===== src/rtl/id.sv =====
// RV64I decode stage: turns one fetched instruction into registered EX operands.
// Supports ADD/SUB/XOR/OR/AND, their immediate forms, LUI and AUIPC, with forwarding from EX.
package riscv_alu_pkg;
    localparam logic [3:0] RISCV_ALU_ADD = 4'd1;
    localparam logic [3:0] RISCV_ALU_SUB = 4'd2;
    localparam logic [3:0] RISCV_ALU_XOR = 4'd3;
    localparam logic [3:0] RISCV_ALU_OR  = 4'd4;
    localparam logic [3:0] RISCV_ALU_AND = 4'd5;
endpackage

module id
    import riscv_alu_pkg::*;
(
    input  logic        clk,
    input  logic        rst,
    input  logic        inst_valid_i,
    input  logic [31:0] inst_i,
    input  logic [63:0] pc_i,
    output logic        inst_ready_o,
    output logic [4:0]  rs1_addr_o,
    output logic [4:0]  rs2_addr_o,
    input  logic [63:0] rs1_data_i,
    input  logic [63:0] rs2_data_i,
    input  logic [63:0] ex_result_i,
    input  logic        stall_i,
    input  logic        flush_i,
    output logic [63:0] oprand1,
    output logic [63:0] oprand2,
    output logic [7:0]  aluop,
    output logic [3:0]  alusel,
    output logic [4:0]  rd_addr_o,
    output logic        rd_we_o,
    output logic        ex_valid_o,
    output logic        illegal_o,
    output logic [15:0] illegal_cnt_o
);
    localparam logic [6:0] OPC_OP     = 7'b0110011;
    localparam logic [6:0] OPC_OP_IMM = 7'b0010011;
    localparam logic [6:0] OPC_LUI    = 7'b0110111;
    localparam logic [6:0] OPC_AUIPC  = 7'b0010111;

    logic [63:0] oprand1_q, oprand1_d, oprand2_q, oprand2_d;
    logic [7:0]  aluop_q, aluop_d;
    logic [3:0]  alusel_q, alusel_d;
    logic [4:0]  rd_addr_q, rd_addr_d;
    logic        rd_we_q, rd_we_d, ex_valid_q, ex_valid_d, illegal_q, illegal_d;
    logic [15:0] illegal_cnt_q, illegal_cnt_d;

    logic        hold, accept, fwd_ok;
    logic [6:0]  opcode, funct7;
    logic [2:0]  funct3;
    logic [63:0] src1, src2, imm_i, imm_u;
    logic        dec_legal;
    logic [3:0]  dec_alusel;
    logic [63:0] dec_op1, dec_op2;
    logic [7:0]  dec_aluop;

    assign hold         = stall_i && ex_valid_q;
    assign inst_ready_o = !hold;
    assign accept       = inst_valid_i && inst_ready_o;
    assign rs1_addr_o   = inst_i[19:15];
    assign rs2_addr_o   = inst_i[24:20];

    assign opcode = inst_i[6:0];
    assign funct3 = inst_i[14:12];
    assign funct7 = inst_i[31:25];
    assign imm_i  = {{52{inst_i[31]}}, inst_i[31:20]};
    assign imm_u  = {{32{inst_i[31]}}, inst_i[31:12], 12'b0};

    // A flushed EX op never produces a result worth forwarding.
    assign fwd_ok = ex_valid_q && rd_we_q && !flush_i;

    always_comb begin
        src1 = rs1_data_i;
        src2 = rs2_data_i;
        if (rs1_addr_o == 5'd0)                          src1 = '0;
        else if (fwd_ok && rs1_addr_o == rd_addr_q)      src1 = ex_result_i;
        if (rs2_addr_o == 5'd0)                          src2 = '0;
        else if (fwd_ok && rs2_addr_o == rd_addr_q)      src2 = ex_result_i;
    end

    always_comb begin
        dec_legal  = 1'b0;
        dec_alusel = RISCV_ALU_ADD;
        dec_op1    = '0;
        dec_op2    = '0;
        case (opcode)
            OPC_OP: begin
                dec_op1 = src1;
                dec_op2 = src2;
                if (funct7 == 7'h00) begin
                    case (funct3)
                        3'b000: begin dec_legal = 1'b1; dec_alusel = RISCV_ALU_ADD; end
                        3'b100: begin dec_legal = 1'b1; dec_alusel = RISCV_ALU_XOR; end
                        3'b110: begin dec_legal = 1'b1; dec_alusel = RISCV_ALU_OR;  end
                        3'b111: begin dec_legal = 1'b1; dec_alusel = RISCV_ALU_AND; end
                        default: ;
                    endcase
                end else if (funct7 == 7'h20 && funct3 == 3'b000) begin
                    dec_legal  = 1'b1;
                    dec_alusel = RISCV_ALU_SUB;
                end
            end
            OPC_OP_IMM: begin
                dec_op1 = src1;
                dec_op2 = imm_i;
                case (funct3)
                    3'b000: begin dec_legal = 1'b1; dec_alusel = RISCV_ALU_ADD; end
                    3'b100: begin dec_legal = 1'b1; dec_alusel = RISCV_ALU_XOR; end
                    3'b110: begin dec_legal = 1'b1; dec_alusel = RISCV_ALU_OR;  end
                    3'b111: begin dec_legal = 1'b1; dec_alusel = RISCV_ALU_AND; end
                    default: ;
                endcase
            end
            OPC_LUI: begin
                dec_legal = 1'b1;
                dec_op2   = imm_u;
            end
            OPC_AUIPC: begin
                dec_legal = 1'b1;
                dec_op1   = pc_i;
                dec_op2   = imm_u;
            end
            default: ;
        endcase
        // Illegal encodings issue as a harmless ADD 0,0 that writes nothing.
        if (!dec_legal) begin
            dec_alusel = RISCV_ALU_ADD;
            dec_op1    = '0;
            dec_op2    = '0;
        end
    end

    assign dec_aluop = {inst_i[6:2], (opcode == OPC_LUI || opcode == OPC_AUIPC) ? 3'b000 : funct3};

    always_comb begin
        oprand1_d     = oprand1_q;
        oprand2_d     = oprand2_q;
        aluop_d       = aluop_q;
        alusel_d      = alusel_q;
        rd_addr_d     = rd_addr_q;
        rd_we_d       = rd_we_q;
        ex_valid_d    = ex_valid_q;
        illegal_d     = illegal_q;
        illegal_cnt_d = illegal_cnt_q;
        if (flush_i || (!hold && !accept)) begin
            ex_valid_d = 1'b0;
            rd_we_d    = 1'b0;
            illegal_d  = 1'b0;
        end else if (accept) begin
            oprand1_d  = dec_op1;
            oprand2_d  = dec_op2;
            aluop_d    = dec_aluop;
            alusel_d   = dec_alusel;
            rd_addr_d  = inst_i[11:7];
            rd_we_d    = dec_legal && (inst_i[11:7] != 5'd0);
            ex_valid_d = 1'b1;
            illegal_d  = !dec_legal;
            if (!dec_legal && illegal_cnt_q != 16'hFFFF)
                illegal_cnt_d = illegal_cnt_q + 16'd1;
        end
    end

    always_ff @(posedge clk) begin
        if (rst) begin
            oprand1_q     <= '0;
            oprand2_q     <= '0;
            aluop_q       <= '0;
            alusel_q      <= '0;
            rd_addr_q     <= '0;
            rd_we_q       <= 1'b0;
            ex_valid_q    <= 1'b0;
            illegal_q     <= 1'b0;
            illegal_cnt_q <= '0;
        end else begin
            oprand1_q     <= oprand1_d;
            oprand2_q     <= oprand2_d;
            aluop_q       <= aluop_d;
            alusel_q      <= alusel_d;
            rd_addr_q     <= rd_addr_d;
            rd_we_q       <= rd_we_d;
            ex_valid_q    <= ex_valid_d;
            illegal_q     <= illegal_d;
            illegal_cnt_q <= illegal_cnt_d;
        end
    end

    assign oprand1       = oprand1_q;
    assign oprand2       = oprand2_q;
    assign aluop         = aluop_q;
    assign alusel        = alusel_q;
    assign rd_addr_o     = rd_addr_q;
    assign rd_we_o       = rd_we_q;
    assign ex_valid_o    = ex_valid_q;
    assign illegal_o     = illegal_q;
    assign illegal_cnt_o = illegal_cnt_q;
endmodule


===== config.mk =====
export PLATFORM = ihp-sg13g2
export DESIGN_NAME = id
export DESIGN_NICKNAME = d
export VERILOG_FILES = /design/src/rtl/id.sv
export SDC_FILE = /design/constraint.sdc
export NUM_CORES = 1
export LEC_CHECK = 0
export BUFFER_PORTS_ARGS = -buffer_cell sg13g2_buf_1
export CORE_ASPECT_RATIO = 1.5
export CORE_MARGIN = 30
export CORE_UTILIZATION = 45
export CTS_CLUSTER_DIAMETER = 30
export DETAILED_ROUTE_END_ITERATION = 10
export GPL_TIMING_DRIVEN = 0
export PLACE_DENSITY = 0.75
export SYNTH_ARGS = -nofsm -noshare
export SYNTH_HDL_FRONTEND = slang
export SYNTH_SLANG_ARGS = --single-unit

===== constraint.sdc =====
create_clock -name clk -period 1.8 [get_ports clk]
set_input_delay 0.36 -clock clk [delete_from_list [all_inputs] [get_ports clk]]
set_output_delay 0.36 -clock clk [all_outputs]
set_load 0.02 [all_outputs]

===== ihp-sg13g2_excerpts/config.mk =====
# From ihp-sg13g2/config.mk (excerpt)
# A value set with ?= is a default, which the design's own settings replace.
export DONT_USE_CELLS += \
sg13g2_lgcp_1 \
sg13g2_sighold \
sg13g2_slgcp_1 \
sg13g2_dfrbp_2
export IO_PLACER_V ?= Metal2
export IO_PLACER_H ?= Metal3
export CORE_MARGIN ?= 17.5
export PLACE_DENSITY ?= 0.65
export MIN_ROUTING_LAYER    ?= Metal2
export MAX_ROUTING_LAYER    ?= Metal5

===== ihp-sg13g2_excerpts/tech.lef =====
# From ihp-sg13g2/lef/sg13g2_tech.lef (excerpt)
LAYER Metal1
  TYPE ROUTING ;
  DIRECTION HORIZONTAL ;
  PITCH 0.42 ;
  WIDTH 0.16 ;
END Metal1
LAYER Metal2
  TYPE ROUTING ;
  DIRECTION VERTICAL ;
  PITCH 0.48 ;
  WIDTH 0.20 ;
END Metal2
LAYER Metal3
  TYPE ROUTING ;
  DIRECTION HORIZONTAL ;
  PITCH 0.42 ;
  WIDTH 0.20 ;
END Metal3
LAYER Metal4
  TYPE ROUTING ;
  DIRECTION VERTICAL ;
  PITCH 0.48 ;
  WIDTH 0.20 ;
END Metal4
LAYER Metal5
  TYPE ROUTING ;
  DIRECTION HORIZONTAL ;
  PITCH 0.42 ;
  WIDTH 0.20 ;
END Metal5
# From ihp-sg13g2/lef/sg13g2_stdcell.lef (excerpt)
SITE CoreSite
  CLASS CORE ;
  SIZE 0.48 BY 3.78 ;
END CoreSite

===== ihp-sg13g2_excerpts/setRC.tcl =====
# From ihp-sg13g2/setRC.tcl (excerpt)
# kohm/um and pF/um, for estimates until the routed wires are extracted.
set_layer_rc -layer Metal2 -resistance 2.53519E-03 -capacitance 1.69121E-04
set_layer_rc -layer Metal3 -resistance 1.54329E-03 -capacitance 1.82832E-04
set_layer_rc -layer Metal4 -resistance 6.31424E-04 -capacitance 1.66454E-04
set_layer_rc -layer Metal5 -resistance 6.84051E-04 -capacitance 8.57431E-05
set_wire_rc -signal -resistance 2.07259E-03 -capacitance 1.73072E-04
set_wire_rc -clock -resistance 2.48603E-03 -capacitance 1.44812E-04

===== ihp-sg13g2_excerpts/cells.lib =====
/* An excerpt, not the whole library; the values are those that the flow read. Cells: for some kinds
   of gate, the type with the most instances after synthesis (run 1). Some cells of the worst setup
   path after synthesis (run 1) are included. Some of that path's arcs have their delay table, with
   only the index points near the path's slews and loads. Of an arc's conditions, only those that
   set its delay on the path are kept. The other tables are samples, cut to their first index
   points. Other cells, attributes and tables are omitted. */
/* ihp-sg13g2/lib/sg13g2_stdcell_typ_1p20V_25C.lib */
library (sg13g2_stdcell_typ_1p20V_25C) {
  delay_model : table_lookup;
  capacitive_load_unit (1,pf);
  leakage_power_unit : "1pW";
  time_unit : "1ns";
  voltage_unit : "1V";
  input_threshold_pct_fall : 50;
  input_threshold_pct_rise : 50;
  nom_temperature : 25;
  nom_voltage : 1.2;
  output_threshold_pct_fall : 50;
  output_threshold_pct_rise : 50;
  slew_lower_threshold_pct_fall : 20;
  slew_lower_threshold_pct_rise : 20;
  slew_upper_threshold_pct_fall : 80;
  slew_upper_threshold_pct_rise : 80;
  operating_conditions (sg13g2_stdcell_typ_1p20V_25C) {
    process : 1;
    temperature : 25;
    voltage : 1.2;
  }
  lu_table_template (TIMING_DELAY_7x7ds1) {
    variable_1 : input_net_transition;
    variable_2 : total_output_net_capacitance;
  }
  power_lut_template (passive_POWER_7x1ds1) {
    variable_1 : input_transition_time;
  }
  cell (sg13g2_a221oi_1) {
    area : 14.5152;
    cell_leakage_power : 157.856;
    pin (Y) {
      direction : "output";
      function : "!((A1*A2)+(B1*B2)+C1)";
      timing () {
        related_pin : "A1";
        timing_sense : negative_unate;
        timing_type : combinational;
        when : "(A2 * B1 * !B2 * !C1)";
        cell_rise (TIMING_DELAY_7x7ds1) {
          index_1 ("0.0186, 0.0966, 0.174");
          index_2 ("0.001, 0.0234, 0.039");
          values ( \
            "0.10679, 0.30735, 0.444921", \
            "0.135137, 0.3378, 0.475713", \
            "0.154811, 0.360753, 0.498959" \
          );
        }
      }
    }
    pin (A1) {
      direction : "input";
      capacitance : 0.00296655;
    }
    pin (A2) {
      direction : "input";
      capacitance : 0.00300247;
    }
    pin (B1) {
      direction : "input";
      capacitance : 0.00292453;
    }
    pin (B2) {
      direction : "input";
      capacitance : 0.00302059;
    }
    pin (C1) {
      direction : "input";
      capacitance : 0.0028559;
    }
  }
  cell (sg13g2_buf_16) {
    area : 45.36;
    pin (X) {
      direction : "output";
      function : "A";
      timing () {
        related_pin : "A";
        timing_sense : positive_unate;
        timing_type : combinational;
        cell_fall (TIMING_DELAY_7x7ds1) {
          index_1 ("0.0186, 0.0966, 0.174");
          index_2 ("0.001, 0.3744, 0.624");
          values ( \
            "0.0631229, 0.12956, 0.165312", \
            "0.100157, 0.167888, 0.203552", \
            "0.124746, 0.194519, 0.230303" \
          );
        }
      }
    }
    pin (A) {
      direction : "input";
      capacitance : 0.0170499;
    }
  }
  cell (sg13g2_dfrbpq_1) {
    area : 48.9888;
    cell_leakage_power : 510.516;
    pin (Q) {
      direction : "output";
      function : "IQ";
    }
    pin (CLK) {
      direction : "input";
      capacitance : 0.00276968;
      internal_power () {
        rise_power (passive_POWER_7x1ds1) {
          index_1 ("0.0186, 0.0966, 0.174");
          values ( \
            "0.0110468, 0.0106605, 0.0106869" \
          );
        }
      }
    }
    pin (D) {
      direction : "input";
      capacitance : 0.00141962;
    }
    pin (RESET_B) {
      direction : "input";
      capacitance : 0.00508666;
    }
    ff (IQ,IQN) {
      clear : "RESET_B'";
      clocked_on : "CLK";
      next_state : "D";
    }
  }
  cell (sg13g2_mux2_1) {
    area : 18.144;
    cell_leakage_power : 246.339;
    pin (X) {
      direction : "output";
      function : "(!S*A0)+(S*A1)";
    }
    pin (A0) {
      direction : "input";
      capacitance : 0.00278055;
    }
    pin (A1) {
      direction : "input";
      capacitance : 0.00288461;
    }
    pin (S) {
      direction : "input";
      capacitance : 0.00505031;
    }
  }
  cell (sg13g2_nand2_1) {
    area : 7.2576;
    cell_leakage_power : 81.2456;
    pin (Y) {
      direction : "output";
      function : "!(A*B)";
    }
    pin (A) {
      direction : "input";
      capacitance : 0.00288593;
    }
    pin (B) {
      direction : "input";
      capacitance : 0.00297812;
    }
  }
  cell (sg13g2_nand2_2) {
    area : 10.8864;
    pin (Y) {
      direction : "output";
      function : "!(A*B)";
      timing () {
        related_pin : "B";
        timing_sense : negative_unate;
        timing_type : combinational;
        cell_rise (TIMING_DELAY_7x7ds1) {
          index_1 ("0.0966, 0.174");
          index_2 ("0.001, 0.0468, 0.078");
          values ( \
            "0.0487727, 0.133504, 0.17829", \
            "0.0611994, 0.168046, 0.21761" \
          );
        }
        cell_fall (TIMING_DELAY_7x7ds1) {
          index_1 ("0.0186, 0.0966");
          index_2 ("0.001, 0.0468, 0.078");
          values ( \
            "0.0335398, 0.133185, 0.199677", \
            "0.0573555, 0.170153, 0.237361" \
          );
        }
      }
    }
    pin (A) {
      direction : "input";
      capacitance : 0.00559162;
    }
    pin (B) {
      direction : "input";
      capacitance : 0.00571313;
    }
  }
  cell (sg13g2_nor4_2) {
    area : 21.7728;
    pin (Y) {
      direction : "output";
      function : "!(A+B+C+D)";
      timing () {
        related_pin : "B";
        timing_sense : negative_unate;
        timing_type : combinational;
        cell_rise (TIMING_DELAY_7x7ds1) {
          index_1 ("0.0186, 0.0966");
          index_2 ("0.001, 0.0468");
          values ( \
            "0.106402, 0.381209", \
            "0.131772, 0.407908" \
          );
        }
      }
    }
    pin (A) {
      direction : "input";
      capacitance : 0.00575888;
    }
    pin (B) {
      direction : "input";
      capacitance : 0.00571716;
    }
    pin (C) {
      direction : "input";
      capacitance : 0.00567206;
    }
    pin (D) {
      direction : "input";
      capacitance : 0.00553397;
    }
  }
  cell (sg13g2_or4_1) {
    area : 14.5152;
    pin (X) {
      direction : "output";
      function : "(A+B+C+D)";
      timing () {
        related_pin : "A";
        timing_sense : positive_unate;
        timing_type : combinational;
        cell_fall (TIMING_DELAY_7x7ds1) {
          index_1 ("0.0186, 0.0966");
          index_2 ("0.001, 0.0234");
          values ( \
            "0.186325, 0.273292", \
            "0.21251, 0.299456" \
          );
        }
      }
    }
    pin (A) {
      direction : "input";
      capacitance : 0.00258785;
    }
    pin (B) {
      direction : "input";
      capacitance : 0.00249715;
    }
    pin (C) {
      direction : "input";
      capacitance : 0.00246439;
    }
    pin (D) {
      direction : "input";
      capacitance : 0.00238229;
    }
  }
}

# After elaboration in Yosys (flattened, before gate mapping)
# Cells that the tools add are included.
[op_classes] add_sub_neg=1 shift=0 n_eq_ne=11 n_div=0 reduce_logical=27 muxes=18 n_bitwise=1 order_cmp=0 n_mul=0
[ops] cell="64-bit two-way mux" n=6
[ops] cell="64-bit one-hot mux with 3 select lines" n=1
[ops] cell="64-bit one-hot mux with 2 select lines" n=1
[ops] cell="7-bit by 6-bit == test with 1-bit output, second input constant" n=3
[ops] cell="16-bit by 1-bit adder with 16-bit output, second input constant" n=1
[ops] cell="16-bit inequality test, second input constant" n=1
[ops] cell="7-bit by 5-bit == test with 1-bit output, second input constant" n=2
[ops] cell="5-bit == test" n=2
[ops] cell="1-bit logical AND" n=10
[ops] cell="5-bit zero test" n=2
[ops] cell="3-bit == test, second input constant" n=3
[ops] cell="3-bit one-hot mux with 3 select lines" n=1
[ops] cell="4-bit two-way mux" n=2
[ops] cell="4-bit one-hot mux with 2 select lines" n=1
[ops] cell="7-bit zero test" n=1
[ops] cell="2-bit OR reduction" n=3
[ops] cell="5-bit nonzero test" n=1
[ops] cell="1-bit zero test" n=4
[ops] cell="4-bit OR reduction" n=1
[ops] cell="3-bit zero test" n=1
[ops] cell="1-bit two-way mux" n=3
[ops] cell="3-bit two-way mux" n=1
[ops] cell="1-bit one-hot mux with 3 select lines" n=1
[ops] cell="3-bit AND reduction" n=1
[ops] cell="4 further kinds" n=5
[word_totals] romBits=0 register_bits=164 latchBits=0 mem_bits_rw=0 n_memories=0 elab_cells=67

# Logic depth before layout (Yosys ltp)
# Gate-level depths: netlist (run 1).
[depth] ltp_word=8 ltp_mapped=10

# Worst setup path before layout (run 1)
# No wires, ideal clock.
[synth_timing] path_type="input-to-reg" startpoint="in inst_i[31]" endpoint="reg oprand2_q[0], in the netlist oprand2[0]" arrival_time_ns=1.384 slack_ns=0.277 path_stages=9 n_path_buf=3 required_time_ns=1.662 path_cell_list="or4_1 -> nor4_2 -> a21oi_2 -> nand2_2 -> nand2_2 -> buf_4 -> buf_16 -> buf_16 -> a221oi_1"
[synth_via] elab_chain_cells=6 word_cells_on_any_way=7
[synth_lines] item="start, declared" line="17" text="input logic [31:0] inst_i,"
[synth_lines] item="7-bit by 6-bit == test with 1-bit output" line="99" text="end else if (funct7 == 7'h20 && funct3 == 3'b000) begin"
[synth_lines] item="1-bit logical AND" line="99"
[synth_lines] item="1-bit two-way mux" line="99"
[synth_lines] item="1-bit two-way mux (*)" line="91" text="if (funct7 == 7'h00) begin"
[synth_lines] item="1-bit one-hot mux with 3 select lines (*)" line="87" text="case (opcode)"
[synth_lines] item="64-bit two-way mux (*)" line="127" text="if (!dec_legal) begin"
[synth_lines] item="end signal, assigned" line="177" text="oprand2_q <= oprand2_d;"
[synth_lines] item="end, declared" line="42" text="logic [63:0] oprand1_q, oprand1_d, oprand2_q, oprand2_d;"
# Every way passes the cells marked *; elsewhere a longest branch is shown, timed or not.
# A chain may end at the register's enable or synchronous reset.

# Final worst setup path (run 1)
[layout_timing] startpoint="in inst_i[29]" endpoint="reg oprand1_q[59], in the netlist oprand1[59]"
[layout_via] elab_chain_cells=6 word_cells_on_any_way=7
[layout_lines] item="7-bit by 6-bit == test with 1-bit output" line="99"
[layout_lines] item="1-bit logical AND" line="99"
[layout_lines] item="1-bit two-way mux" line="99"
[layout_lines] item="1-bit two-way mux (*)" line="91"
[layout_lines] item="1-bit one-hot mux with 3 select lines (*)" line="87"
[layout_lines] item="64-bit two-way mux (*)" line="127"
[layout_lines] item="end signal, assigned" line="176" text="oprand1_q <= oprand1_d;"
[layout_lines] item="end, declared" line="42"
# Marked as above.

# Cells and area after synthesis (run 1), for the excerpt's cell types
[synth_cells_by_type] cell_type="dfrbpq_1" n=163 area_um2=7985.2
[synth_cells_by_type] cell_type="nand2_1" n=138 area_um2=1001.5
[synth_cells_by_type] cell_type="mux2_1" n=132 area_um2=2395.0
[synth_cells_by_type] cell_type="a221oi_1" n=111 area_um2=1611.2
[synth_cells_by_type] cell_type="buf_16" n=5 area_um2=226.8
[synth_cells_by_type] cell_type="nor4_2" n=4 area_um2=87.1
[synth_cells_by_type] cell_type="or4_1" n=3 area_um2=43.5
[synth_cells_by_type] cell_type="nand2_2" n=3 area_um2=32.7
[synth_cells_by_type] cell_type="types not in the excerpt (29)" n=549 area_um2=5227.4
[synth_cells_by_type] cell_type="all cells" n=1108 area_um2=18610.4

# Slew, load and delay along the worst setup path after synthesis (run 1)
# No wires, ideal clock.
[synth_path_start] path_type="input-to-reg" input_arrival_ns=0.3600
[synth_arcs] cell_type="or4_1" arc="A -> X" edges="fall -> fall" in_slew_ns=0.0000 fanout=2 load_cap_pF=0.0090 cell_delay_ns=0.2112
[synth_arcs] cell_type="nor4_2" arc="B -> Y" edges="fall -> rise" in_slew_ns=0.0612 fanout=2 load_cap_pF=0.0093 cell_delay_ns=0.1700
[synth_arcs] cell_type="a21oi_2" arc="A2 -> Y" edges="rise -> fall" in_slew_ns=0.1404 fanout=9 load_cap_pF=0.0284 cell_delay_ns=0.1475
[synth_arcs] cell_type="nand2_2" arc="B -> Y" edges="fall -> rise" in_slew_ns=0.1196 fanout=3 load_cap_pF=0.0126 cell_delay_ns=0.0756
[synth_arcs] cell_type="nand2_2" arc="B -> Y" edges="rise -> fall" in_slew_ns=0.0568 fanout=1 load_cap_pF=0.0036 cell_delay_ns=0.0511
[synth_arcs] cell_type="buf_4" arc="A -> X" edges="fall -> fall" in_slew_ns=0.0497 fanout=4 load_cap_pF=0.0274 cell_delay_ns=0.0958
[synth_arcs] cell_type="buf_16" arc="A -> X" edges="fall -> fall" in_slew_ns=0.0365 fanout=10 load_cap_pF=0.0850 cell_delay_ns=0.0866
[synth_arcs] cell_type="buf_16" arc="A -> X" edges="fall -> fall" in_slew_ns=0.0322 fanout=10 load_cap_pF=0.0299 cell_delay_ns=0.0748
[synth_arcs] cell_type="a221oi_1" arc="A1 -> Y" edges="fall -> rise" in_slew_ns=0.0220 fanout=1 load_cap_pF=0.0014 cell_delay_ns=0.1117
[synth_path_end] arrival_time_ns=1.3843 required_time_ns=1.6616 slack_ns=0.2773

==> results.py, run 1 <==
metrics = {
    "detailed_routing": {
        "ant_nets": 0,
        "drt-vias-per-instance": 6.31,
        "dr.pass1.iters": 5,
        "post_drt_wl_per_cell_um": 38.3,
        "finalWirelength_mm": 72.7,
        "drtIter0Drc": 1070,
        "vias": 12000,
        "drcViolationCount": 0,
    },
    "outcome": {
        "outcome": "finished with violations",
        "violations": "fanout limit",
    },
    "sta": {
        "fin_tns_setup_ns": 0,
        "drv_fanout": 1,
        "fmax_ghz": 0.573,
        "hold_viol": 0,
        "setup_viol": 0,
        "fin_crit_ns": 1.75,
        "fin_crit_sh": 0.970,
        "skew_ns": 0.00550,
        "hold_slack_ns": 0.158,
        "relSlewSlack": 0.880,
        "drv_slew": 0,
        "worstMarginPinSlew_ns": 0.301,
    },
    "cts": {
        "numClockSinks": 163,
        "numCtsBuffers": 49,
        "ctsRootBufferMaster": "buf_8",
        "ctsHoldBuffers": 0,
        "cts_tree": "done",
        "clock_latency_ns": 0.38,
        "clkTransAtPathRegs_ns": 0.03,
        "clockBufferDepth": 3,
        "htree_num_levels": 5,
    },
    "setup_path": {
        "path_buf_inv": 8,
        "start_kind": "input pin",
        "cp.arrival_ns": 1.97,
        "cp_common_cell": "buf_2",
        "critPathMaxStageDelay_ns": 0.24,
        "endpoint_kind": "flop",
        "cpLargestDelayFamily": "buffers and inverters",
        "critPathSlowestCell": "or4_1",
        "critical_path_class": "in -> reg",
        "required_ns": 2.02,
        "worst-path-max-fanout": 8,
        "path_cells": "buf_2 -> or4_1 -> o21ai_1 -> nand3_1 -> buf_4 -> buf_2 -> nand2_2 -> nand2_2 -> buf_4 -> buf_16 -> buf_8 -> buf_16 -> buf_2 -> a221oi_1",
    },
    "global_route": {
        "antenna_found_initial": 0,
        "grt_pass1_vias": 11900,
        "grt_max_degree": 17,
        "grt_pass1_wl_mm": 101,
        "grt_usage": 0.134,
        "grt-ovfl-total": 0,
    },
    "layout": {
        "final_cell_mix": "617 x buf_1, 163 x tiehi, 162 x dfrbpq_1, 138 x nand2_1, 132 x mux2_1",
        "final_nets": 2191,
        "antenna_cells": 0,
        "final_layout_size_suffix_gt1_frac": 0.0785,
        "area_delta_synth_final_pct": 38.5,
        "final_common_cell": "buf_1",
        "final_cells": 1899,
        "fillCellCount": 2116,
        "utilization": 0.634,
    },
    "pwr": {
        "design_power_total_mw": 9.52,
        "p_per_area_nw_per_um2": 369,
        "ir_drop_mv": 26.0,
        "p_leak_nw": 1080,
    },
    "floorplan": {
        "die_w_um": 226,
        "die_h_um": 309,
        "core_area_um2": 40700,
        "initial_core_util": 0.457,
        "die-area_um2": 69900,
        "row_count": 65,
        "ioPinCount": 468,
        "nWellTaps": 0,
    },
    "yosys": {
        "synthTopCellsByArea": "dfrbpq_1 43%, mux2_1 13%, a221oi_1 8.7%",
        "synth_ff_type": "dfrbpq_1",
        "ys_seq_elements": 163,
        "syn_area_per_cell_um2": 16.8,
        "synth_area_leader_cell": "dfrbpq_1",
        "syn_inst": 1108,
        "ys_seq_area_frac": 0.429,
        "synth.distinct_cells": 37,
        "synth.cell_area_um2": 18600,
        "synth_top_area_frac": 0.429,
        "yosys_warnings": 1,
    },
    "placement": {
        "place_inst": 1840,
        "dp_hpwl_mm": 62.2,
        "gp_congestion": 0.614,
        "portBuffers": 465,
    },
    "run": {
        "maxCapViolations": 0,
    },
    "min_path": {
        "holdCritPathClass": "in -> reg",
    },
}
cells by family after synthesis:
| group | synth area share |
|---|---|
| other cells | 0.000780 |
| mux | 0.129 |
| flops | 0.429 |
| simple gates | 0.163 |
| compound gates | 0.193 |
| buf+inv | 0.0730 |
| xor+xnor | 0.0125 |
sequential cells by signal, indices dropped and copies added, names as in the netlist:
register	cells
illegal_cnt_o	16
rd_we_o	1
ex_valid_o	1
oprand1	64
illegal_o	1
rd_addr_o	5
alusel	3
oprand2	64
aluop	8
final cells by class:
cell class              count  area, µm²  area share
clock buffers              49       1500      0.0584
inverters                  12       65.3     0.00253
tie cells                 164       1190      0.0462
repair buffers            577       4430       0.172
plain buffers             127       1320      0.0513
flip-flops and latches    163       7990       0.310
multi-input cells         804       9270       0.359
clock inverters             3       16.3    0.000633
worst min-delay path: stages:
cell	delay, ns
buf_1	0.06
nand2_1	0.03
a21oi_1	0.05
power breakdown:
part / internal (mW) / total (mW) / switching [mW]
clock network: 2.64 / 3.91 / 1.27
registers: 4.93 / 4.94 / 0.0114
logic: 0.264 / 0.666 / 0.402
per-stage QoR:
step | area [µm²] | worst slack [ns]
2_1_floorplan | 19800 | 0.277
3_3_place_gp | 23200 | -0.208
3_5_place_dp | 23900 | -0.810
4_1_cts | 25600 | 0.00495
5_1_grt | 25800 | -0.0142
6_report | 25800 | 0.0533
Yosys cell counts, types with 4 or more instances:
| library cell | n |
|---|---|
| and2_1 | 7 |
| buf_16 | 5 |
| xnor2_1 | 8 |
| nor3_1 | 56 |
| buf_8 | 5 |
| a22oi_1 | 94 |
| nor2_1 | 15 |
| nand4_1 | 14 |
| mux2_1 | 132 |
| a221oi_1 | 111 |
| nor2b_1 | 7 |
| inv_1 | 12 |
| nand2_1 | 138 |
| buf_4 | 9 |
| o21ai_1 | 9 |
| nand2b_1 | 67 |
| a21oi_1 | 93 |
| xor2_1 | 8 |
| nor4_1 | 6 |
| buf_1 | 89 |
| buf_2 | 19 |
| dfrbpq_1 | 163 |
| or3_1 | 4 |
| nand3_1 | 11 |
| nor4_2 | 4 |
layer usage:
layer | part of all wire | routed length [µm] | vias to the layer above | global-route usage
Metal3 | 0.43 | 31200 | 649 | 0.203
Metal5 | 0.00026 | 19 | - | 0
Metal1 | - | - | 5725 | -
Metal4 | 0.078 | 5690 | 4 | 0.00936
Metal2 | 0.49 | 35800 | 5613 | 0.342
what timing repair did:
item / CTS / global route
gates resized for setup: 46 / 34
hold endpoints to repair: 0 / 0
setup buffers: 2 / 2
endpoints found under the setup margin: 141 / 116
pin swaps: 6 / 9
worst paths after layout:
check / cells after the start / start / end / slack (ns)
setup / recovery: 14 / inst_i[29] / oprand1[59]$_SDFFE_PP0P_ / 0.05
hold / removal: 3 / inst_i[3] / aluop[4]$_SDFFE_PP0P_ / 0.16
setup reg to reg: 10 / ex_valid_o$_SDFFE_PP0P_ / oprand2[10]$_SDFFE_PP0P_ / 0.09
hold reg to reg: 2 / aluop[1]$_SDFFE_PP0P_ / aluop[1]$_SDFFE_PP0P_ / 0.30
(Power assumes the default switching activity.)
==> run 2: changes to the inputs <==
Settings changed: CORE_UTILIZATION 45 to 51, PLACE_DENSITY 0.75 to 0.83.
==> results.py, run 2 (same netlist as run 1, synthesis figures left out) <==
metrics = {
    "floorplan": {
        "die_h_um": 294,
        "initial_core_util": 0.519,
        "die-area_um2": 63500,
        "die_w_um": 216,
        "ioPinCount": 468,
        "nWellTaps": 0,
        "core_area_um2": 35900,
        "row_count": 61,
    },
    "sta": {
        "relSlewSlack": 0.882,
        "setup_viol": 0,
        "fin_crit_ns": 1.76,
        "fin_tns_setup_ns": 0,
        "hold_viol": 0,
        "fin_ws_ns": 0.0418,
        "hold_slack_ns": 0.164,
        "worstMarginPinSlew_ns": 0.296,
        "fin_crit_sh": 0.977,
        "rsz0062_at_grt": "false",
        "skew_ns": 0.00874,
        "drv_fanout": 1,
        "fmax_ghz": 0.569,
        "drv_slew": 0,
    },
    "detailed_routing": {
        "drt-vias-per-instance": 6.46,
        "post_drt_wl_per_cell_um": 38.2,
        "vias": 12300,
        "ant_nets": 0,
        "drcViolationCount": 0,
        "finalWirelength_mm": 72.6,
        "drtIter0Drc": 1234,
        "dr.pass1.iters": 5,
    },
    "placement": {
        "portBuffers": 465,
        "dp_hpwl_mm": 61.0,
        "pre_cts_ws_ns": -0.804,
        "gp_congestion": 0.615,
    },
    "cts": {
        "ctsRootBufferMaster": "buf_8",
        "clock_latency_ns": 0.38,
        "clockBufferDepth": 3,
        "numCtsBuffers": 49,
        "clkTransAtPathRegs_ns": 0.03,
        "htree_num_levels": 5,
        "cts_tree": "done",
        "numClockSinks": 163,
    },
    "setup_path": {
        "critical_path_class": "in -> reg",
        "cpLargestDelayFamily": "buffers and inverters",
        "worstReg2RegEnd": "oprand2[61]$_SDFFE_PP0P_",
        "endpoint_kind": "flop",
        "worst_r2r_startpoint": "ex_valid_o$_SDFFE_PP0P_",
        "cp-startpoint": "inst_i[27]",
        "critPathMaxStageDelay_ns": 0.25,
        "r2r_slack_ns": 0.11,
        "start_kind": "input pin",
        "critPathCapture": "oprand1[59]$_SDFFE_PP0P_",
        "r2r_cells": 12,
        "path_buf_inv": 7,
        "cp.arrival_ns": 1.98,
        "path_cells": "buf_2 -> or4_1 -> nor4_2 -> a21oi_2 -> buf_2 -> nand2_2 -> nand2_2 -> buf_8 -> buf_16 -> buf_8 -> buf_16 -> buf_4 -> a221oi_1",
        "path_depth": 13,
        "critPathSlowestCell": "or4_1",
        "required_ns": 2.02,
        "worst-path-max-fanout": 8,
    },
    "global_route": {
        "antenna_found_initial": 0,
        "grt_pass1_wl_mm": 99.5,
        "grt_usage": 0.147,
        "grt_max_degree": 17,
        "grt-ovfl-total": 0,
        "grt_pass1_vias": 11900,
    },
    "pwr": {
        "design_power_total_mw": 9.54,
        "p_leak_nw": 790,
        "p_per_area_nw_per_um2": 370,
        "ir_drop_mv": 9.96,
    },
    "min_path": {
        "holdCritPathClass": "in -> reg",
    },
    "layout": {
        "final_nets": 2191,
        "fillCellCount": 1678,
        "final_common_cell": "buf_1",
        "final_layout_size_suffix_gt1_frac": 0.0769,
        "antenna_cells": 0,
        "final_cell_mix": "622 x buf_1, 163 x dfrbpq_1, 163 x tiehi, 138 x nand2_1, 131 x mux2_1",
        "area_delta_synth_final_pct": 38.6,
    },
    "outcome": {
        "outcome": "finished with violations",
        "violations": "fanout limit",
    },
    "run": {
        "maxCapViolations": 0,
    },
}
## run 2: power by group
part / total [mW] / switching, mW / internal, mW
logic: 0.674 / 0.410 / 0.264
clock network: 3.93 / 1.29 / 2.64
registers: 4.94 / 0.0113 / 4.93
total: 9.54 / 1.71 / 7.83
## run 2: how the worst min path moves through the flow
stage                                 to  slack [ns]                   from  cells after the start
2_1_floorplan      aluop[0]$_SDFFE_PP0P_        0.33  aluop[0]$_SDFFE_PP0P_                      2
3_3_place_gp       aluop[1]$_SDFFE_PP0P_        0.28  aluop[1]$_SDFFE_PP0P_                      2
3_5_place_dp       aluop[4]$_SDFFE_PP0P_        0.29  aluop[4]$_SDFFE_PP0P_                      2
4_1_cts        rd_addr_o[3]$_SDFFE_PP0P_        0.13             inst_i[10]                      3
5_1_grt        rd_addr_o[2]$_SDFFE_PP0P_        0.13              inst_i[9]                      3
6_report       rd_addr_o[0]$_SDFFE_PP0P_        0.16              inst_i[7]                      3
## run 2: layout make-up
class / count / area, µm² / share of cell area
Clock inverter: 3 / 16.3 / 0.000633
Buffer: 127 / 1320 / 0.0513
Clock buffer: 49 / 1500 / 0.0583
Tie cell: 164 / 1190 / 0.0461
Sequential cell: 163 / 7990 / 0.310
Timing Repair Buffer: 577 / 4430 / 0.172
Inverter: 12 / 65.3 / 0.00253
Multi-Input combinational cell: 804 / 9280 / 0.360
## run 2: metal layers
metal / wire, µm / up-vias / share of wire / GRT usage
Metal5: 20 / - / 0.00028 / 0
Metal4: 6760 / 9 / 0.093 / 0.0215
Metal3: 30500 / 720 / 0.42 / 0.215
Metal2: 35300 / 5841 / 0.49 / 0.370
Metal1: - / 5706 / - / -
## run 2: tightest hold or removal path, stage by stage
cell     delay (ns)
buf_1          0.06
nand2_1        0.04
a21oi_1        0.05
## run 2: through the flow
step | util | instances | instance area (µm²)
2_1_floorplan | - | 1270 | 19800
3_3_place_gp | 0.646 | 1735 | 23200
3_5_place_dp | 0.667 | 1841 | 23900
4_1_cts | 0.715 | 1897 | 25600
5_1_grt | 0.719 | 1899 | 25800
6_report | 0.719 | 1899 | 25800
## run 2: timing repair
| action | in CTS | in global routing |
|---|---|---|
| endpoints found under the hold margin | 0 | 0 |
| gates resized for setup | 47 | 32 |
| hold buffers | 0 | 0 |
| endpoints found under the setup margin | 142 | 126 |
| pin swaps | 6 | 7 |
| setup buffers | 4 | 0 |
==> run 3: changes to the inputs <==
Settings changed: CORE_UTILIZATION 51 to 52, MAX_ROUTING_LAYER set to Metal4, PLACE_DENSITY 0.83 to 0.85.
Clock period 1.8 ns to 2.25 ns, I/O delays scaled along.
==> results.py, run 3 (same netlist as run 1, synthesis figures left out) <==
metrics = {
    "outcome": {
        "outcome": "finished with violations",
        "violations": "fanout limit",
    },
    "layout": {
        "final_layout_size_suffix_gt1_frac": 0.0543,
        "design_area_um2": 25500,
        "final_cell_mix": "658 x buf_1, 163 x dfrbpq_1, 163 x tiehi, 138 x nand2_1, 132 x mux2_1",
        "antenna_cells": 0,
        "fillCellCount": 1618,
        "final_nets": 2188,
        "final_common_cell": "buf_1",
        "area_delta_synth_final_pct": 36.9,
        "utilization": 0.717,
    },
    "cts": {
        "ctsRootBufferMaster": "buf_8",
        "clkTransAtPathRegs_ns": 0.03,
        "cts_tree": "done",
        "clockBufferDepth": 3,
        "htree_num_levels": 5,
        "clock_latency_ns": 0.38,
        "numCtsBuffers": 49,
        "ctsHoldBuffers": 0,
        "numClockSinks": 163,
    },
    "setup_path": {
        "cp_common_cell": "buf_1",
        "critPathSlowestCell": "or4_1",
        "cp.arrival_ns": 2.41,
        "worst-path-max-fanout": 8,
        "critPathMaxStageDelay_ns": 0.26,
        "start_kind": "input pin",
        "endpoint_kind": "flop",
        "path_cells": "buf_1 -> or4_1 -> nor4_2 -> a21oi_2 -> buf_1 -> nand2_2 -> nand2_2 -> buf_4 -> buf_16 -> buf_2 -> buf_16 -> buf_1 -> a221oi_1",
        "required_ns": 2.47,
        "critical_path_class": "in -> reg",
    },
    "placement": {
        "placed_area_um2": 23900,
        "portBuffers": 465,
        "dp_hpwl_mm": 61.5,
        "gp_congestion": 0.758,
    },
    "detailed_routing": {
        "wl_metal2_mm": 35.1,
        "post_drt_wl_per_cell_um": 38.2,
        "wl_metal4_mm": 7.28,
        "dr.pass1.iters": 5,
        "ant_nets": 0,
        "finalWirelength_mm": 72.5,
        "drt-vias-per-instance": 6.59,
        "vias": 12500,
        "route.metal3.wl_mm": 30.1,
        "drtIter0Drc": 1368,
        "drcViolationCount": 0,
    },
    "global_route": {
        "grt_pass1_wl_mm": 101,
        "grt_usage": 0.205,
        "grt_pass1_vias": 12000,
        "grt-ovfl-total": 0,
        "antenna_found_initial": 0,
        "grt_max_degree": 17,
    },
    "floorplan": {
        "nWellTaps": 0,
        "die_h_um": 292,
        "die_w_um": 214,
        "die-area_um2": 62600,
        "row_count": 61,
        "ioPinCount": 468,
        "initial_core_util": 0.524,
        "core_area_um2": 35500,
    },
    "sta": {
        "worstMarginPinSlew_ns": 0.388,
        "drv_slew": 0,
        "fin_crit_ns": 2.19,
        "skew_ns": 0.00798,
        "fin_tns_setup_ns": 0,
        "setup_viol": 0,
        "fin_crit_sh": 0.975,
        "drv_fanout": 1,
        "rsz0062_at_grt": "false",
        "hold_viol": 0,
        "fmax_ghz": 0.456,
        "relSlewSlack": 0.845,
    },
    "pwr": {
        "comb_power_share": 0.069,
        "p_sw_mw": 1.36,
        "p_leak_nw": 789,
        "p_per_area_nw_per_um2": 299,
        "pwr-share-seq": 0.519,
        "p_clk_frac": 0.412,
        "switching_share": 0.178,
        "ir_drop_mv": 5.29,
        "cell_internal_pwr_mw": 6.26,
    },
    "min_path": {
        "holdCritPathClass": "in -> reg",
    },
    "run": {
        "maxCapViolations": 0,
    },
}
## run 3: cell count changes in the layout (fill, tap and decap cells not counted), moves of 2 or more
cell | before | now
buf_1 | 622 | 658
buf_2 | 39 | 24
buf_4 | 26 | 9
buf_8 | 45 | 38
nor4_1 | 4 | 6
nor4_2 | 6 | 4
## run 3: repair_timing
item | CTS | global route
resized for setup | 2 | 3
setup buffers | 0 | 1
pin swaps | 0 | 1
setup endpoints to repair | 32 | 85
## run 3: final cells by class
type                            count  area (µm²)  area share
Clock buffer                       49        1500      0.0590
Sequential cell                   163        7990       0.313
Clock inverter                      3        16.3    0.000641
Tie cell                          164        1190      0.0467
Inverter                           12        65.3     0.00256
Timing Repair Buffer              574        4170       0.164
Buffer                            127        1290      0.0508
Multi-Input combinational cell    804        9260       0.363
## run 3: stage by stage
| stage | hold slack, ns | setup slack [ns] | total power [mW] | std cells |
|---|---|---|---|---|
| 3_5_place_dp | 0.293 | -0.400 | 4.49 | 1841 |
| 4_1_cts | 0.230 | 0.0242 | 7.58 | 1893 |
| 2_1_floorplan | 0.333 | 0.637 | 4.21 | 1270 |
| 6_report | 0.256 | 0.0562 | 7.61 | 1896 |
| 3_3_place_gp | 0.282 | 0.156 | 4.45 | 1735 |
| 5_1_grt | 0.228 | 0.00342 | 7.76 | 1896 |
## run 3: worst paths after layout
kind / end / cells past startpoint / from / slack (ns)
worst max-delay path: oprand2[11]$_SDFFE_PP0P_ / 13 / inst_i[29] / 0.06
worst min-delay path: rd_addr_o[2]$_SDFFE_PP0P_ / 3 / inst_i[9] / 0.26
worst max register to register: oprand2[10]$_SDFFE_PP0P_ / 10 / rd_we_o$_SDFFE_PP0P_ / 0.16
worst min register to register: aluop[7]$_SDFFE_PP0P_ / 2 / aluop[7]$_SDFFE_PP0P_ / 0.30
## run 3: per-layer routing
layer   up-vias  share of wire  GRT usage
Metal5        -              0          -
Metal4        0           0.10     0.0190
Metal3      854           0.42      0.214
Metal2     5936           0.48      0.380
Metal1     5713              -          -
## run 3: critical path: cells and delay by family
| family | cells | cell delay [ns] |
|---|---|---|
| AOI/OAI and AO/OA | 2 | 0.33 |
| buffers and inverters | 7 | 0.98 |
| and+or+nand+nor | 4 | 0.65 |
## run 3: power by group through the flow
stage                     Clock (mW)  Combinational, mW  Sequential (mW)
after detailed placement           0              0.503             3.99
final                           3.14              0.522             3.95
after CTS                       3.12              0.508             3.95
after global routing            3.24              0.567             3.95
after global placement             0              0.464             3.99
after floorplan                    0              0.221             3.99
